===== config.mk =====
export PLATFORM = ihp-sg13g2
export DESIGN_NAME = cxd2545_subq_shifter
export DESIGN_NICKNAME = d
export VERILOG_FILES = /design/src/rtl/cxd2545_subq_shifter.sv
export SDC_FILE = /design/constraint.sdc
export NUM_CORES = 1
export LEC_CHECK = 0
export BUFFER_PORTS_ARGS = -buffer_cell sg13g2_buf_2
export CORE_MARGIN = 24
export CORE_UTILIZATION = 50
export CTS_BUF_LIST = sg13g2_buf_4
export DETAILED_ROUTE_END_ITERATION = 8
export GPL_ROUTABILITY_DRIVEN = 0
export PLACE_DENSITY = 0.72
export SLEW_MARGIN = 20
export SYNTH_ARGS = -nofsm -noshare
export SYNTH_HDL_FRONTEND = slang
export SYNTH_SLANG_ARGS = --single-unit
export TNS_END_PERCENT = 20

===== constraint.sdc =====
create_clock -name sys_clk -period 4.09 [get_ports sys_clk]
set_input_delay 0 -clock sys_clk [delete_from_list [all_inputs] [get_ports sys_clk]]
set_output_delay 0 -clock sys_clk [all_outputs]
set_load 0.01 [all_outputs]

===== src/rtl/cxd2545_subq_shifter.sv =====
// -----------------------------------------------------------------------------
// cxd2545_subq_shifter
//
// Serial SUBQ output stage of the CXD2545 emulator. The soft CPU delivers one
// 80-bit Q-channel frame per subcode block. The frame is buffered in a hold
// register and then moved into a shift register. At that point SCOR is raised
// and the frame is clocked out on SQSO, LSB first, one bit per SQCK rising
// edge coming from the mechacon.
//
// Ports
//   sys_clk      in   1   system clock, all logic on its rising edge
//   reset_n      in   1   asynchronous active-low reset
//   frame_valid  in   1   producer offers a frame on frame_data
//   frame_ready  out  1   hold register empty (registered)
//   frame_data   in  80   Q frame, byte 0 (CTRL/ADR) in bits [7:0]
//   sqck         in   1   SQCK, already synchronised to sys_clk
//   scor         out  1   subcode-sync flag
//   sqso         out  1   serial Q data
//   busy         out  1   a frame is armed or being shifted
//   drop_cnt     out  8   frames replaced before being read (saturating)
//   abort_cnt    out  8   reads abandoned on SQCK timeout (saturating)
// -----------------------------------------------------------------------------
module cxd2545_subq_shifter #(
    parameter int SCOR_CYCLES  = 6800,
    parameter int IDLE_TIMEOUT = 50000
) (
    input  logic        sys_clk,
    input  logic        reset_n,
    input  logic        frame_valid,
    output logic        frame_ready,
    input  logic [79:0] frame_data,
    input  logic        sqck,
    output logic        scor,
    output logic        sqso,
    output logic        busy,
    output logic [7:0]  drop_cnt,
    output logic [7:0]  abort_cnt
);

    localparam int SCW = $clog2(SCOR_CYCLES + 1);
    localparam int IDW = $clog2(IDLE_TIMEOUT + 1);

    localparam logic [SCW-1:0] SCOR_LOAD  = SCW'(SCOR_CYCLES);
    localparam logic [SCW-1:0] SCOR_ONE   = SCW'(1);
    localparam logic [IDW-1:0] IDLE_LIMIT = IDW'(IDLE_TIMEOUT);
    localparam logic [6:0]     LAST_BIT   = 7'd79;

    typedef enum logic [1:0] {
        S_IDLE  = 2'd0,
        S_ARMED = 2'd1,
        S_SHIFT = 2'd2,
        S_DONE  = 2'd3
    } state_t;

    state_t          r_state;
    state_t          w_state_nxt;

    logic [79:0]     r_hold;
    logic [79:0]     r_shift;
    logic            r_hold_full;
    logic            r_frame_ready;
    logic            r_sqck_d;
    logic            r_scor;
    logic            r_sqso;
    logic            r_busy;
    logic [6:0]      r_bitcnt;
    logic [SCW-1:0]  r_scor_cnt;
    logic [IDW-1:0]  r_idle_cnt;
    logic [7:0]      r_drop_cnt;
    logic [7:0]      r_abort_cnt;

    logic            w_accept;
    logic            w_rise;
    logic            w_transfer;
    logic            w_shift_rise;
    logic            w_last_bit;
    logic            w_timeout;
    logic [IDW-1:0]  w_idle_inc;

    // frame_ready comes straight from a register, so there is no
    // combinational path from frame_valid back to the producer.
    assign w_accept   = frame_valid & r_frame_ready;
    assign w_rise     = sqck & ~r_sqck_d;
    assign w_idle_inc = r_idle_cnt + 1'b1;

    assign frame_ready = r_frame_ready;
    assign scor        = r_scor;
    assign sqso        = r_sqso;
    assign busy        = r_busy;
    assign drop_cnt    = r_drop_cnt;
    assign abort_cnt   = r_abort_cnt;

    always_ff @(posedge sys_clk or negedge reset_n) begin
        if (!reset_n) begin
            r_state <= S_IDLE;
        end else begin
            r_state <= w_state_nxt;
        end
    end

    // Priority: transfer > rise > timeout. A rise that coincides with a
    // transfer is dropped, and a rise in the timeout cycle keeps the read alive.
    always_comb begin
        w_state_nxt  = r_state;
        w_transfer   = 1'b0;
        w_shift_rise = 1'b0;
        w_last_bit   = 1'b0;
        w_timeout    = 1'b0;
        if (r_hold_full && (r_state != S_SHIFT)) begin
            w_transfer  = 1'b1;
            w_state_nxt = S_ARMED;
        end else if (w_rise && ((r_state == S_ARMED) || (r_state == S_SHIFT))) begin
            w_shift_rise = 1'b1;
            w_last_bit   = (r_bitcnt == LAST_BIT);
            w_state_nxt  = w_last_bit ? S_DONE : S_SHIFT;
        end else if ((r_state == S_SHIFT) && (w_idle_inc == IDLE_LIMIT)) begin
            w_timeout   = 1'b1;
            w_state_nxt = S_IDLE;
        end
    end

    always_ff @(posedge sys_clk or negedge reset_n) begin
        if (!reset_n) begin
            r_hold_full   <= 1'b0;
            r_frame_ready <= 1'b1;
            r_sqck_d      <= 1'b0;
            r_scor        <= 1'b0;
            r_scor_cnt    <= '0;
            r_sqso        <= 1'b0;
            r_busy        <= 1'b0;
            r_bitcnt      <= '0;
            r_idle_cnt    <= '0;
            r_drop_cnt    <= '0;
            r_abort_cnt   <= '0;
        end else begin
            r_sqck_d <= sqck;
            r_busy   <= (w_state_nxt == S_ARMED) || (w_state_nxt == S_SHIFT);

            // Accept and transfer are mutually exclusive: accept needs the
            // hold register empty, transfer needs it full.
            if (w_accept) begin
                r_hold_full   <= 1'b1;
                r_frame_ready <= 1'b0;
            end else if (w_transfer) begin
                r_hold_full   <= 1'b0;
                r_frame_ready <= 1'b1;
            end

            // SCOR is only ever high while ARMED, so any accepted rise ends it.
            if (w_transfer) begin
                r_scor     <= 1'b1;
                r_scor_cnt <= SCOR_LOAD;
            end else if (w_shift_rise) begin
                r_scor     <= 1'b0;
                r_scor_cnt <= '0;
            end else if (r_scor) begin
                if (r_scor_cnt > SCOR_ONE) begin
                    r_scor_cnt <= r_scor_cnt - 1'b1;
                end else begin
                    r_scor     <= 1'b0;
                    r_scor_cnt <= '0;
                end
            end

            if (w_transfer) begin
                r_sqso     <= r_hold[0];
                r_bitcnt   <= '0;
                r_idle_cnt <= '0;
            end else if (w_shift_rise) begin
                r_sqso     <= w_last_bit ? 1'b0 : r_shift[1];
                r_bitcnt   <= r_bitcnt + 1'b1;
                r_idle_cnt <= '0;
            end else if (w_timeout) begin
                r_sqso     <= 1'b0;
                r_idle_cnt <= '0;
            end else if (r_state == S_SHIFT) begin
                r_idle_cnt <= w_idle_inc;
            end

            // Replacing an armed frame means the mechacon never read it.
            if (w_transfer && (r_state == S_ARMED) && (r_drop_cnt != 8'hFF)) begin
                r_drop_cnt <= r_drop_cnt + 1'b1;
            end

            if (w_timeout && (r_abort_cnt != 8'hFF)) begin
                r_abort_cnt <= r_abort_cnt + 1'b1;
            end
        end
    end

    // Frame payload registers carry no reset; hold_full and the state
    // machine qualify their contents.
    always_ff @(posedge sys_clk) begin
        if (w_accept) begin
            r_hold <= frame_data;
        end
        if (w_transfer) begin
            r_shift <= r_hold;
        end else if (w_shift_rise) begin
            r_shift <= {1'b0, r_shift[79:1]};
        end
    end

endmodule


==> qor.yml, run 1 <==
status:
  status: "complete, no violations"
die:
  die_w_um: 237
  dieHeight_um: 237
  tap_cells: 0
  core-area_mm2: 0.0349
  start_util: 0.512
  num_rows: 49
  io_pins: 104
  die_area_mm2: 0.0562
place:
  hpwlAfterDp_um: 20400
  port_buffers: 103
  place_inst: 1032
  post-place-ws_ns: 2.26
route:
  drc: 0
  drt_iter0_drc: 259
  ant_nets: 0
  avgViaCountPerCell: 5.35
  post_drt_wl_per_cell_um: 24.1
  first_pass_iters: 4
  routed_wirelength_um: 28300
  route.vias.total: 6273
sta:
  tightest_slew_ns: 0.477
  maxSlewViolCount: 0
  finalHoldViolations: 0
  fin_skew_ns: 0.0118
  setup_violations: 0
  setup_tns_ns: 0
  maxSlewHeadroom: 0.810
  rsz0062_at_grt: "false"
  clock.fmax_mhz: 555
  hold_slack_ns: 0.131
  finalCritPeriodShare: 0.440
  finalWorstSetupSlack_ns: 2.29
  drv_fanout: 0
  period_needed_ns: 1.80
worst_setup_path:
  required_ns: 4.35
  cp-end-kind: "register"
  worst_setup_path_start_kind: "register"
  r2r_start: "r_state[0]"
  critPathLaunch: "r_state[0]"
  cp_max_fo: 8
  worst-endpoint-arrival_ns: 2.06
  worstSetupPathType: "register to register"
hold_path:
  hold_start: "sqck"
  hold_class: "primary input to register"
cts:
  clk_pin_slew_ns: 0.05
  cts_tree: "done"
  clock_path_buffers: 3
  clkSinkCount: 219
  clk_latency_ns: 0.37
  cts_buffers: 47
  postCtsSetupBuffers: 0
  htreeDepth: 3
  root_buffer: "buf_4"
run:
  drv_cap: 0
global_route:
  grt_busiest_layer: "Metal2"
  grtUsagemetal4: 0
  grt_use_metal3: 0.103
  antenna_found_initial: 0
  grt_pass1_wl_um: 44500
  grt_pass1_vias: 6789
  overflow: 0
  grt_use_total: 0.0669
  grt_max_degree: 9
  grt.metal2_usage: 0.172
synthesis:
  yosys-top-cells-area: "dfrbpq_1 (60%), mux2_1 (24%), buf_1 (1.4%)"
  syn_inst: 761
  synth_top_area_share: 0.600
  synth-seq-area-share: 0.600
  ys_ff_latch: 219
  synth_area_per_cell_um2: 23.5
  yosys_warnings: 1
  synth_top_area_cell: "dfrbpq_1"
  yosysUniqueCellTypes: 29
  synthesis.area_mm2: 0.0179
layout:
  stdcell_count: 1173
  syn_to_final_growth_pct: 23.5
  drive_gt1_frac: 0.130
  diodes: 0
  fin_nets: 1248
power:
  powerDensity_mw_per_mm2: 323
  p_leak_nw: 949
  ir_worst_vdd_v: 0.00274
## per-layer routing
layer | share of wire | wire, um
Metal5 | 0 | 0
Metal4 | 0.0074 | 210
Metal3 | 0.42 | 11900
Metal2 | 0.57 | 16200
## synth_stat cells, drive strengths merged
cell and number:
mux2 237, dfrbpq 219, buf 44, nor2 34
nand2 30, o21ai 25, a21oi 21, inv 20
nand3 15, xor2 15, nand2b 12, nand4 11
xnor2 11, and2 10, nor2b 10, a21o 9
nor4 8, a22oi 7, nor3 7, and4 4
or2 4, nand3b 3, a221oi 2, and3 2
tiehi 1
## worst paths after layout
path                                  endpoint  slack, ns  cells past startpoint
max in group asynchronous        r_scor_cnt[0]       3.18                      5
worst max-delay path               r_shift[78]       2.29                      8
worst min-delay path                  r_sqck_d       0.13                      2
min in group asynchronous       r_idle_cnt[11]       0.24                      2
worst min register to register     drop_cnt[5]       0.29                      1
worst max register to register     r_shift[78]       2.29                      8
## flip-flops by register name (all words and copies together), names as in the netlist
| name | flops |
|---|---|
| abort_cnt | 8 |
| busy | 1 |
| drop_cnt | 8 |
| frame_ready | 1 |
| r_bitcnt | 7 |
| r_hold | 80 |
| r_hold_full | 1 |
| r_idle_cnt | 16 |
| r_scor_cnt | 13 |
| r_shift | 79 |
| r_sqck_d | 1 |
| r_state | 2 |
| scor | 1 |
| sqso | 1 |
## layout by cell type (no fill, tap or decap), drive strengths merged, types with 15 or more instances in the layout
| master | netlist | final |
|---|---|---|
| tiehi | 1 | 159 |
| inv | 20 | 29 |
| mux2 | 237 | 237 |
| nand2 | 30 | 30 |
| nand3 | 15 | 15 |
| dlygate4sd3 | 0 | 83 |
| a21oi | 21 | 21 |
| xor2 | 15 | 15 |
| buf | 44 | 206 |
| nor2 | 34 | 34 |
| dfrbpq | 219 | 219 |
| o21ai | 25 | 25 |
## what timing repair did
action / CTS / global route
gates resized for setup: 0 / 0
hold buffers: 83 / 0
setup endpoints to repair: 0 / 0
hold endpoints to repair: 86 / 0
## report_power, final
part | switching, mW | internal, mW
combinational | 0.615 | 1.07
clock | 0.485 | 0.446
sequential | 0.341 | 4.16
## per-stage QoR
step                power [mW]  utilization  instance area, um2
detailed placement        6.19        0.571               20000
finish                    7.12        0.632               22100
global route              7.47        0.632               22100
CTS                       7.18        0.632               22100
floorplan                 5.79            -               19000
global placement          6.14        0.571               20000
## kinds of logic after synthesis
kind of cell    count (synthesis)  share of synthesized area
mux                           237                      0.241
other cells                     1                   0.000406
buf+inv                        64                     0.0278
simple gates                  150                     0.0742
compound gates                 64                     0.0356
xor+xnor                       26                     0.0211
flops                         219                      0.600
## worst max-delay path, stage by stage, from the launching register on
cell	delay [ns]
dfrbpq_1	0.23
nor2b_1	0.11
o21ai_1	0.19
buf_1	0.24
buf_1	0.21
buf_1	0.21
buf_1	0.19
mux2_1	0.19
mux2_1	0.12
## area by class of cell
cell class                      instances  area (um2)
Multi-Input combinational cell        477        6640
Timing Repair Buffer                  240        2680
Clock inverter                          9        49.0
Sequential cell                       219       10700
Fill cell                            1687       12900
Clock buffer                           49         711
Tie cell                              159        1150
Inverter                               20         109
(Power assumes the default switching activity.)
==> run 2: changes to the inputs <==
Clock period 4.09 ns to 1.8 ns, I/O delays scaled along.
==> run 2 against run 1 <==
Against the previous run:
- clock power grew 130%
- critical path depth is 2 lower
- utilization grew 0.50 points
- via count is 0.21% lower
- combinational power grew 130%
- final area grew 0.79%
- cell count grew 2.1%
==> qor.yml, run 2 (synthesis gave the netlist of run 1 again) <==
status:
  status: "complete, no violations"
cts:
  postCtsSetupBuffers: 0  # unchanged
  htreeDepth: 3  # unchanged
  clock_path_buffers: 3  # unchanged
  cts_tree: "done"
  hold_buffers: 82  # -1.2%
  cts_buffers: 47  # unchanged
  root_buffer: "buf_4"
  clk_latency_ns: 0.38  # about the same
  clkSinkCount: 219  # unchanged
  cts_resized: 0  # unchanged
  clk_pin_slew_ns: 0.05  # about the same
layout:
  layout_common_cells: "mux2_1 (237), dfrbpq_1 (219), tiehi (159)"
  fin_util: 0.637  # +0.00498
  largest_reg_flops: 80  # unchanged
  top_regs: "r_hold (80), r_shift (79), r_idle_cnt (16)"
  regMostFlops: "r_hold"
  syn_to_final_growth_pct: 24.5
  drive_gt1_frac: 0.138  # +0.00729
  layout_commonest_cell: "mux2_1"
  stdcell_area_mm2: 0.0222  # +0.79%
  fin_nets: 1262  # +1.1%
  diodes: 0  # unchanged
sta:
  setup_tns_ns: 0  # unchanged
  maxSlewViolCount: 0  # unchanged
  drv_fanout: 0  # unchanged
  maxSlewHeadroom: 0.868  # +0.0578
  period_needed_ns: 1.50  # -0.305 ns
  clock.fmax_mhz: 669  # +20%
  rsz0062_at_grt: "false"
  setup_violations: 0  # unchanged
  finalCritPeriodShare: 0.831  # +0.391
  finalHoldViolations: 0  # unchanged
  fin_skew_ns: 0.0195  # +0.00775 ns
  tightest_slew_ns: 0.332  # -0.145 ns
die:
  die_w_um: 237  # unchanged
  start_util: 0.512  # unchanged
  num_rows: 49  # unchanged
  tap_cells: 0  # unchanged
  dieHeight_um: 237  # unchanged
  io_pins: 104  # unchanged
  core-area_mm2: 0.0349  # unchanged
  die_area_mm2: 0.0562  # unchanged
place:
  hpwlAfterDp_um: 20500  # +0.12%
  port_buffers: 103  # unchanged
  post_dp_cell_area_mm2: 0.0201  # +0.62%
worst_setup_path:
  worstSetupPathType: "register to register"
  worst_setup_path_start_kind: "register"
  cp_max_fo: 8  # unchanged
  worst-endpoint-arrival_ns: 1.75  # -0.31 ns
  required_ns: 2.05  # -2.30 ns
  cp-end-kind: "register"
route:
  drc: 0  # unchanged
  first_pass_iters: 4  # unchanged
  drt-metal2-wl_um: 15300  # -5.5%
  routed_wirelength_um: 27600  # -2.4%
  metal4_length_um: 329  # +57%
  ant_nets: 0  # unchanged
  metal3_length_um: 12000  # +0.79%
  post_drt_wl_per_cell_um: 23.0  # -4.4%
  drt_iter0_drc: 283  # +9.3%
  avgViaCountPerCell: 5.23  # -2.3%
  route.vias.total: 6260  # -0.21%
run:
  drv_cap: 0  # unchanged
global_route:
  overflow: 0  # unchanged
  antenna_found_initial: 0  # unchanged
  grt_pass1_wl_um: 43800  # -1.5%
  grt_pass1_vias: 6901  # +1.6%
  grt_max_degree: 9  # unchanged
  grt_use_total: 0.0658  # -0.00112
power:
  p_leak_nw: 935  # -1.5%
  powerDensity_mw_per_mm2: 730  # +130%
  ir_worst_vdd_v: 0.0153  # +460%
  power_mw: 16.2  # +130%
hold_path:
  hold_class: "primary input to register"
[run 2: cell types whose count changed in the layout (fill, tap and decap cells not counted)]
cell / before / now
inv_2: 0 / 4
buf_1: 54 / 61
buf_2: 103 / 111
inv_1: 29 / 36
dlygate4sd3_1: 83 / 82
[run 2: power by group]
group          internal, mW  switching (mW)  total, mW
Clock                  1.04            1.14       2.18
Sequential             9.45           0.769       10.2
Combinational          2.48            1.38       3.85
Total                  13.0            3.29       16.2
[run 2: final cells by class]
| class | instances | area [um2] |
|---|---|---|
| repair buffers | 254 | 2790 |
| inverters | 20 | 109 |
| clock inverters | 20 | 116 |
| multi-input cells | 477 | 6640 |
| clock buffers | 49 | 711 |
| flip-flops and latches | 219 | 10700 |
| fillers | 1699 | 12700 |
| tie cells | 159 | 1150 |
[run 2: through the flow]
step,instances,hold slack [ns],setup slack [ns]
after floorplan,919,0.0322,0.469
after CTS,1198,0.116,0.294
final,1198,0.117,0.304
after global routing,1198,0.0730,0.197
after global placement,1047,0.109,0.371
after detailed placement,1047,0.111,0.321
[run 2: worst max-delay path, stage by stage (launching register included)]
cell	delay [ns]
dfrbpq_1	0.22
and4_1	0.26
and4_1	0.20
and4_1	0.27
nand2b_1	0.20
o21ai_1	0.10
a21o_1	0.12
[run 2: worst paths after layout]
path / start / endpoint / slack, ns / cells after the start
worst max-delay path: r_idle_cnt[1] / r_idle_cnt[6] / 0.30 / 6
worst min-delay path: sqck / r_sqck_d / 0.12 / 2
worst max register to register: r_idle_cnt[1] / r_idle_cnt[6] / 0.30 / 6
worst min register to register: drop_cnt[5] / drop_cnt[5] / 0.29 / 1
max in group asynchronous: reset_n / abort_cnt[3] / 1.03 / 4
min in group asynchronous: reset_n / sqso / 0.23 / 2
[run 2: routing by layer]
layer | vias to the layer above | share of wire | track usage
Metal5 | - | 0 | 0
Metal4 | 0 | 0.012 | 0
Metal3 | 52 | 0.43 | 0.106
Metal2 | 2658 | 0.55 | 0.164
Metal1 | 3550 | - | -
==> run 3: changes to the inputs <==
Settings changed: PLACE_DENSITY 0.72 to 0.75.
Clock period 1.8 ns to 1.31 ns, I/O delays scaled along.
==> run 3 against run 2 <==
Against the previous run:
- the flow now finishes with violations (negative setup slack)
- worst hold slack worse by 0.034 ns
- first-iteration DRC count down 6.0%
- routed wire length up 6.9%
- global-route usage up 0.39 points
- utilization up 1.7 points
- combinational power up 49%
- flip-flop and latch count unchanged
- worst setup slack worse by 0.31 ns
- critical path depth unchanged
- count of clock-buffer cells in the layout unchanged
- critical endpoint is now abort_cnt[3]
- largest cell class unchanged
==> qor.yml, run 3 (synthesis gave the netlist of run 1 again) <==
route:
  ant_nets: 0  # unchanged
  routed_wirelength_um: 29500  # +6.9%
  avgViaCountPerCell: 5.26  # +0.58%
  metal4_length_um: 346  # +5.2%
  drt_iter0_drc: 266  # -6.0%
  metal3_length_um: 12400  # +2.9%
  first_pass_iters: 4  # unchanged
  drt-metal2-wl_um: 16800  # +10%
  top_layer: "Metal4"
  route.vias.total: 6480  # +3.5%
  post_drt_wl_per_cell_um: 23.9  # +3.9%
  drc: 0  # unchanged
place:
  port_buffers: 103  # unchanged
  post_dp_cell_area_mm2: 0.0205  # +2.0%
  hpwlAfterDp_um: 21500  # +5.0%
  post-place-ws_ns: -0.0266  # -0.348 ns
die:
  io_pins: 104  # unchanged
  num_rows: 49  # unchanged
  dieHeight_um: 237  # unchanged
  die_area_mm2: 0.0562  # unchanged
  tap_cells: 0  # unchanged
  die_w_um: 237  # unchanged
  core-area_mm2: 0.0349  # unchanged
  start_util: 0.512  # unchanged
layout:
  diodes: 0  # unchanged
  fillers: 1573  # -7.4%
  layout_commonest_cell: "mux2_1"
  fin_nets: 1297  # +2.8%
  regMostFlops: "r_hold"
  layout_common_cells: "mux2_1 (237), dfrbpq_1 (216), tiehi (159)"
  drive_gt1_frac: 0.165  # +0.0269
  stdcell_area_mm2: 0.0228  # +2.7%
  multiInputGateArea_mm2: 0.00669  # +0.79%
  syn_to_final_growth_pct: 27.8
  fin_util: 0.654  # +0.0169
  ff_latch_area_mm2: 0.0107  # about the same
  top_regs: "r_hold (80), r_shift (79), r_idle_cnt (16)"
  largest_reg_flops: 80  # unchanged
power:
  ir_worst_vdd_v: 0.0254  # +66%
  p_leak_nw: 930  # -0.51%
  powerDensity_mw_per_mm2: 997  # +37%
hold_path:
  hold_class: "primary input to register"
sta:
  tightest_slew_ns: 0.249  # -0.0833 ns
  finalHoldViolations: 0  # unchanged
  period_needed_ns: 1.32  # -0.179 ns
  finalWorstSetupSlack_ns: -0.00669  # -0.311 ns
  maxSlewHeadroom: 0.901  # +0.0332
  drv_fanout: 0  # unchanged
  hold_slack_ns: 0.0831  # -0.0337 ns
  rsz0062_at_grt: "true"
  clock.fmax_mhz: 759  # +14%
  fin_skew_ns: 0.0267  # +0.00714 ns
  finalCritPeriodShare: 1.01  # +0.174
  setup_violations: 1  # +1
  setup_tns_ns: -0.00669  # -0.00669 ns
  maxSlewViolCount: 0  # unchanged
cts:
  root_buffer: "buf_4"
  htreeDepth: 3  # unchanged
  clk_pin_slew_ns: 0.05  # about the same
  clock_path_buffers: 3  # unchanged
  clkSinkCount: 219  # unchanged
  clk_latency_ns: 0.38  # about the same
  cts_tree: "done"
  cts_buffers: 47  # unchanged
status:
  status: "complete, but fails checks"
  failed_checks: "negative setup slack"
global_route:
  overflow: 0  # unchanged
  grt_pass1_vias: 7069  # +2.4%
  grt_max_degree: 9  # unchanged
  antenna_found_initial: 0  # unchanged
  grt_pass1_wl_um: 46200  # +5.5%
  grt_use_total: 0.0697  # +0.00393
worst_setup_path:
  required_ns: 1.58  # -0.47 ns
  cp_max_fo: 6  # -2
  worst_setup_path_start_kind: "register"
  worst-endpoint-arrival_ns: 1.59  # -0.16 ns
  worstSetupPathType: "register to register"
  reg2reg_slack_ns: -0.007  # -0.31 ns
  cp-end-kind: "register"
run:
  drv_cap: 0  # unchanged
-- run 3: cell types whose count changed in the layout (fill, tap and decap cells not counted), moves of 3 or more --
| cell | before | now |
|---|---|---|
| dfrbpq_2 | 0 | 3 |
| nor4_2 | 0 | 3 |
| buf_4 | 49 | 59 |
| buf_1 | 61 | 67 |
| buf_2 | 111 | 118 |
| dfrbpq_1 | 219 | 216 |
| buf_8 | 0 | 12 |
| nor4_1 | 8 | 5 |
-- run 3: timing repair --
action | 4_1_cts | 5_1_grt
endpoints found under the setup margin | 12 | 88
gates resized for setup | 4 | 10
setup buffers | 0 | 14
endpoints found under the hold margin | 85 | 0
hold buffers | 82 | 0
pin swaps | 0 | 11
-- run 3: worst max-delay path, stage by stage (launching register included) --
cell and delay [ns]:
dfrbpq_2 0.21, nand3b_1 0.16, nor4_2 0.19, and4_2 0.26
buf_1 0.09, nand4_1 0.13, mux2_1 0.16
-- run 3: cell type report --
class | instances | area share
multi-input cells | 477 | 0.293
flip-flops and latches | 219 | 0.470
clock buffers | 49 | 0.0311
tie cells | 159 | 0.0505
repair buffers | 289 | 0.146
inverters | 20 | 0.00477
clock inverters | 20 | 0.00493
-- run 3: where the power goes --
part,internal [mW],switching (mW)
sequential,13.0,1.09
clock,1.42,1.54
combinational,3.67,2.05
-- run 3: worst paths after layout --
kind / depth (start not counted) / start / end
worst max-delay path: 6 / r_state[0] / abort_cnt[3]
worst min-delay path: 4 / frame_valid / r_hold[42]
worst max register to register: 6 / r_state[0] / abort_cnt[3]
worst min register to register: 2 / r_shift[79] / r_shift[79]
max in group asynchronous: 4 / reset_n / r_scor_cnt[2]
min in group asynchronous: 2 / reset_n / frame_ready
-- run 3: through the flow --
stage | instances | power (mW)
after floorplan | 919 | 18.1
after global placement | 1068 | 19.5
after detailed placement | 1068 | 19.7
after CTS | 1219 | 22.8
after global routing | 1233 | 24.0
final | 1233 | 22.8
-- run 3: routing by layer --
metal / GRT usage / vias to the layer above
Metal1: - / 3624
Metal4: 0 / 0
Metal5: 0 / -
Metal2: 0.177 / 2776
Metal3: 0.109 / 80
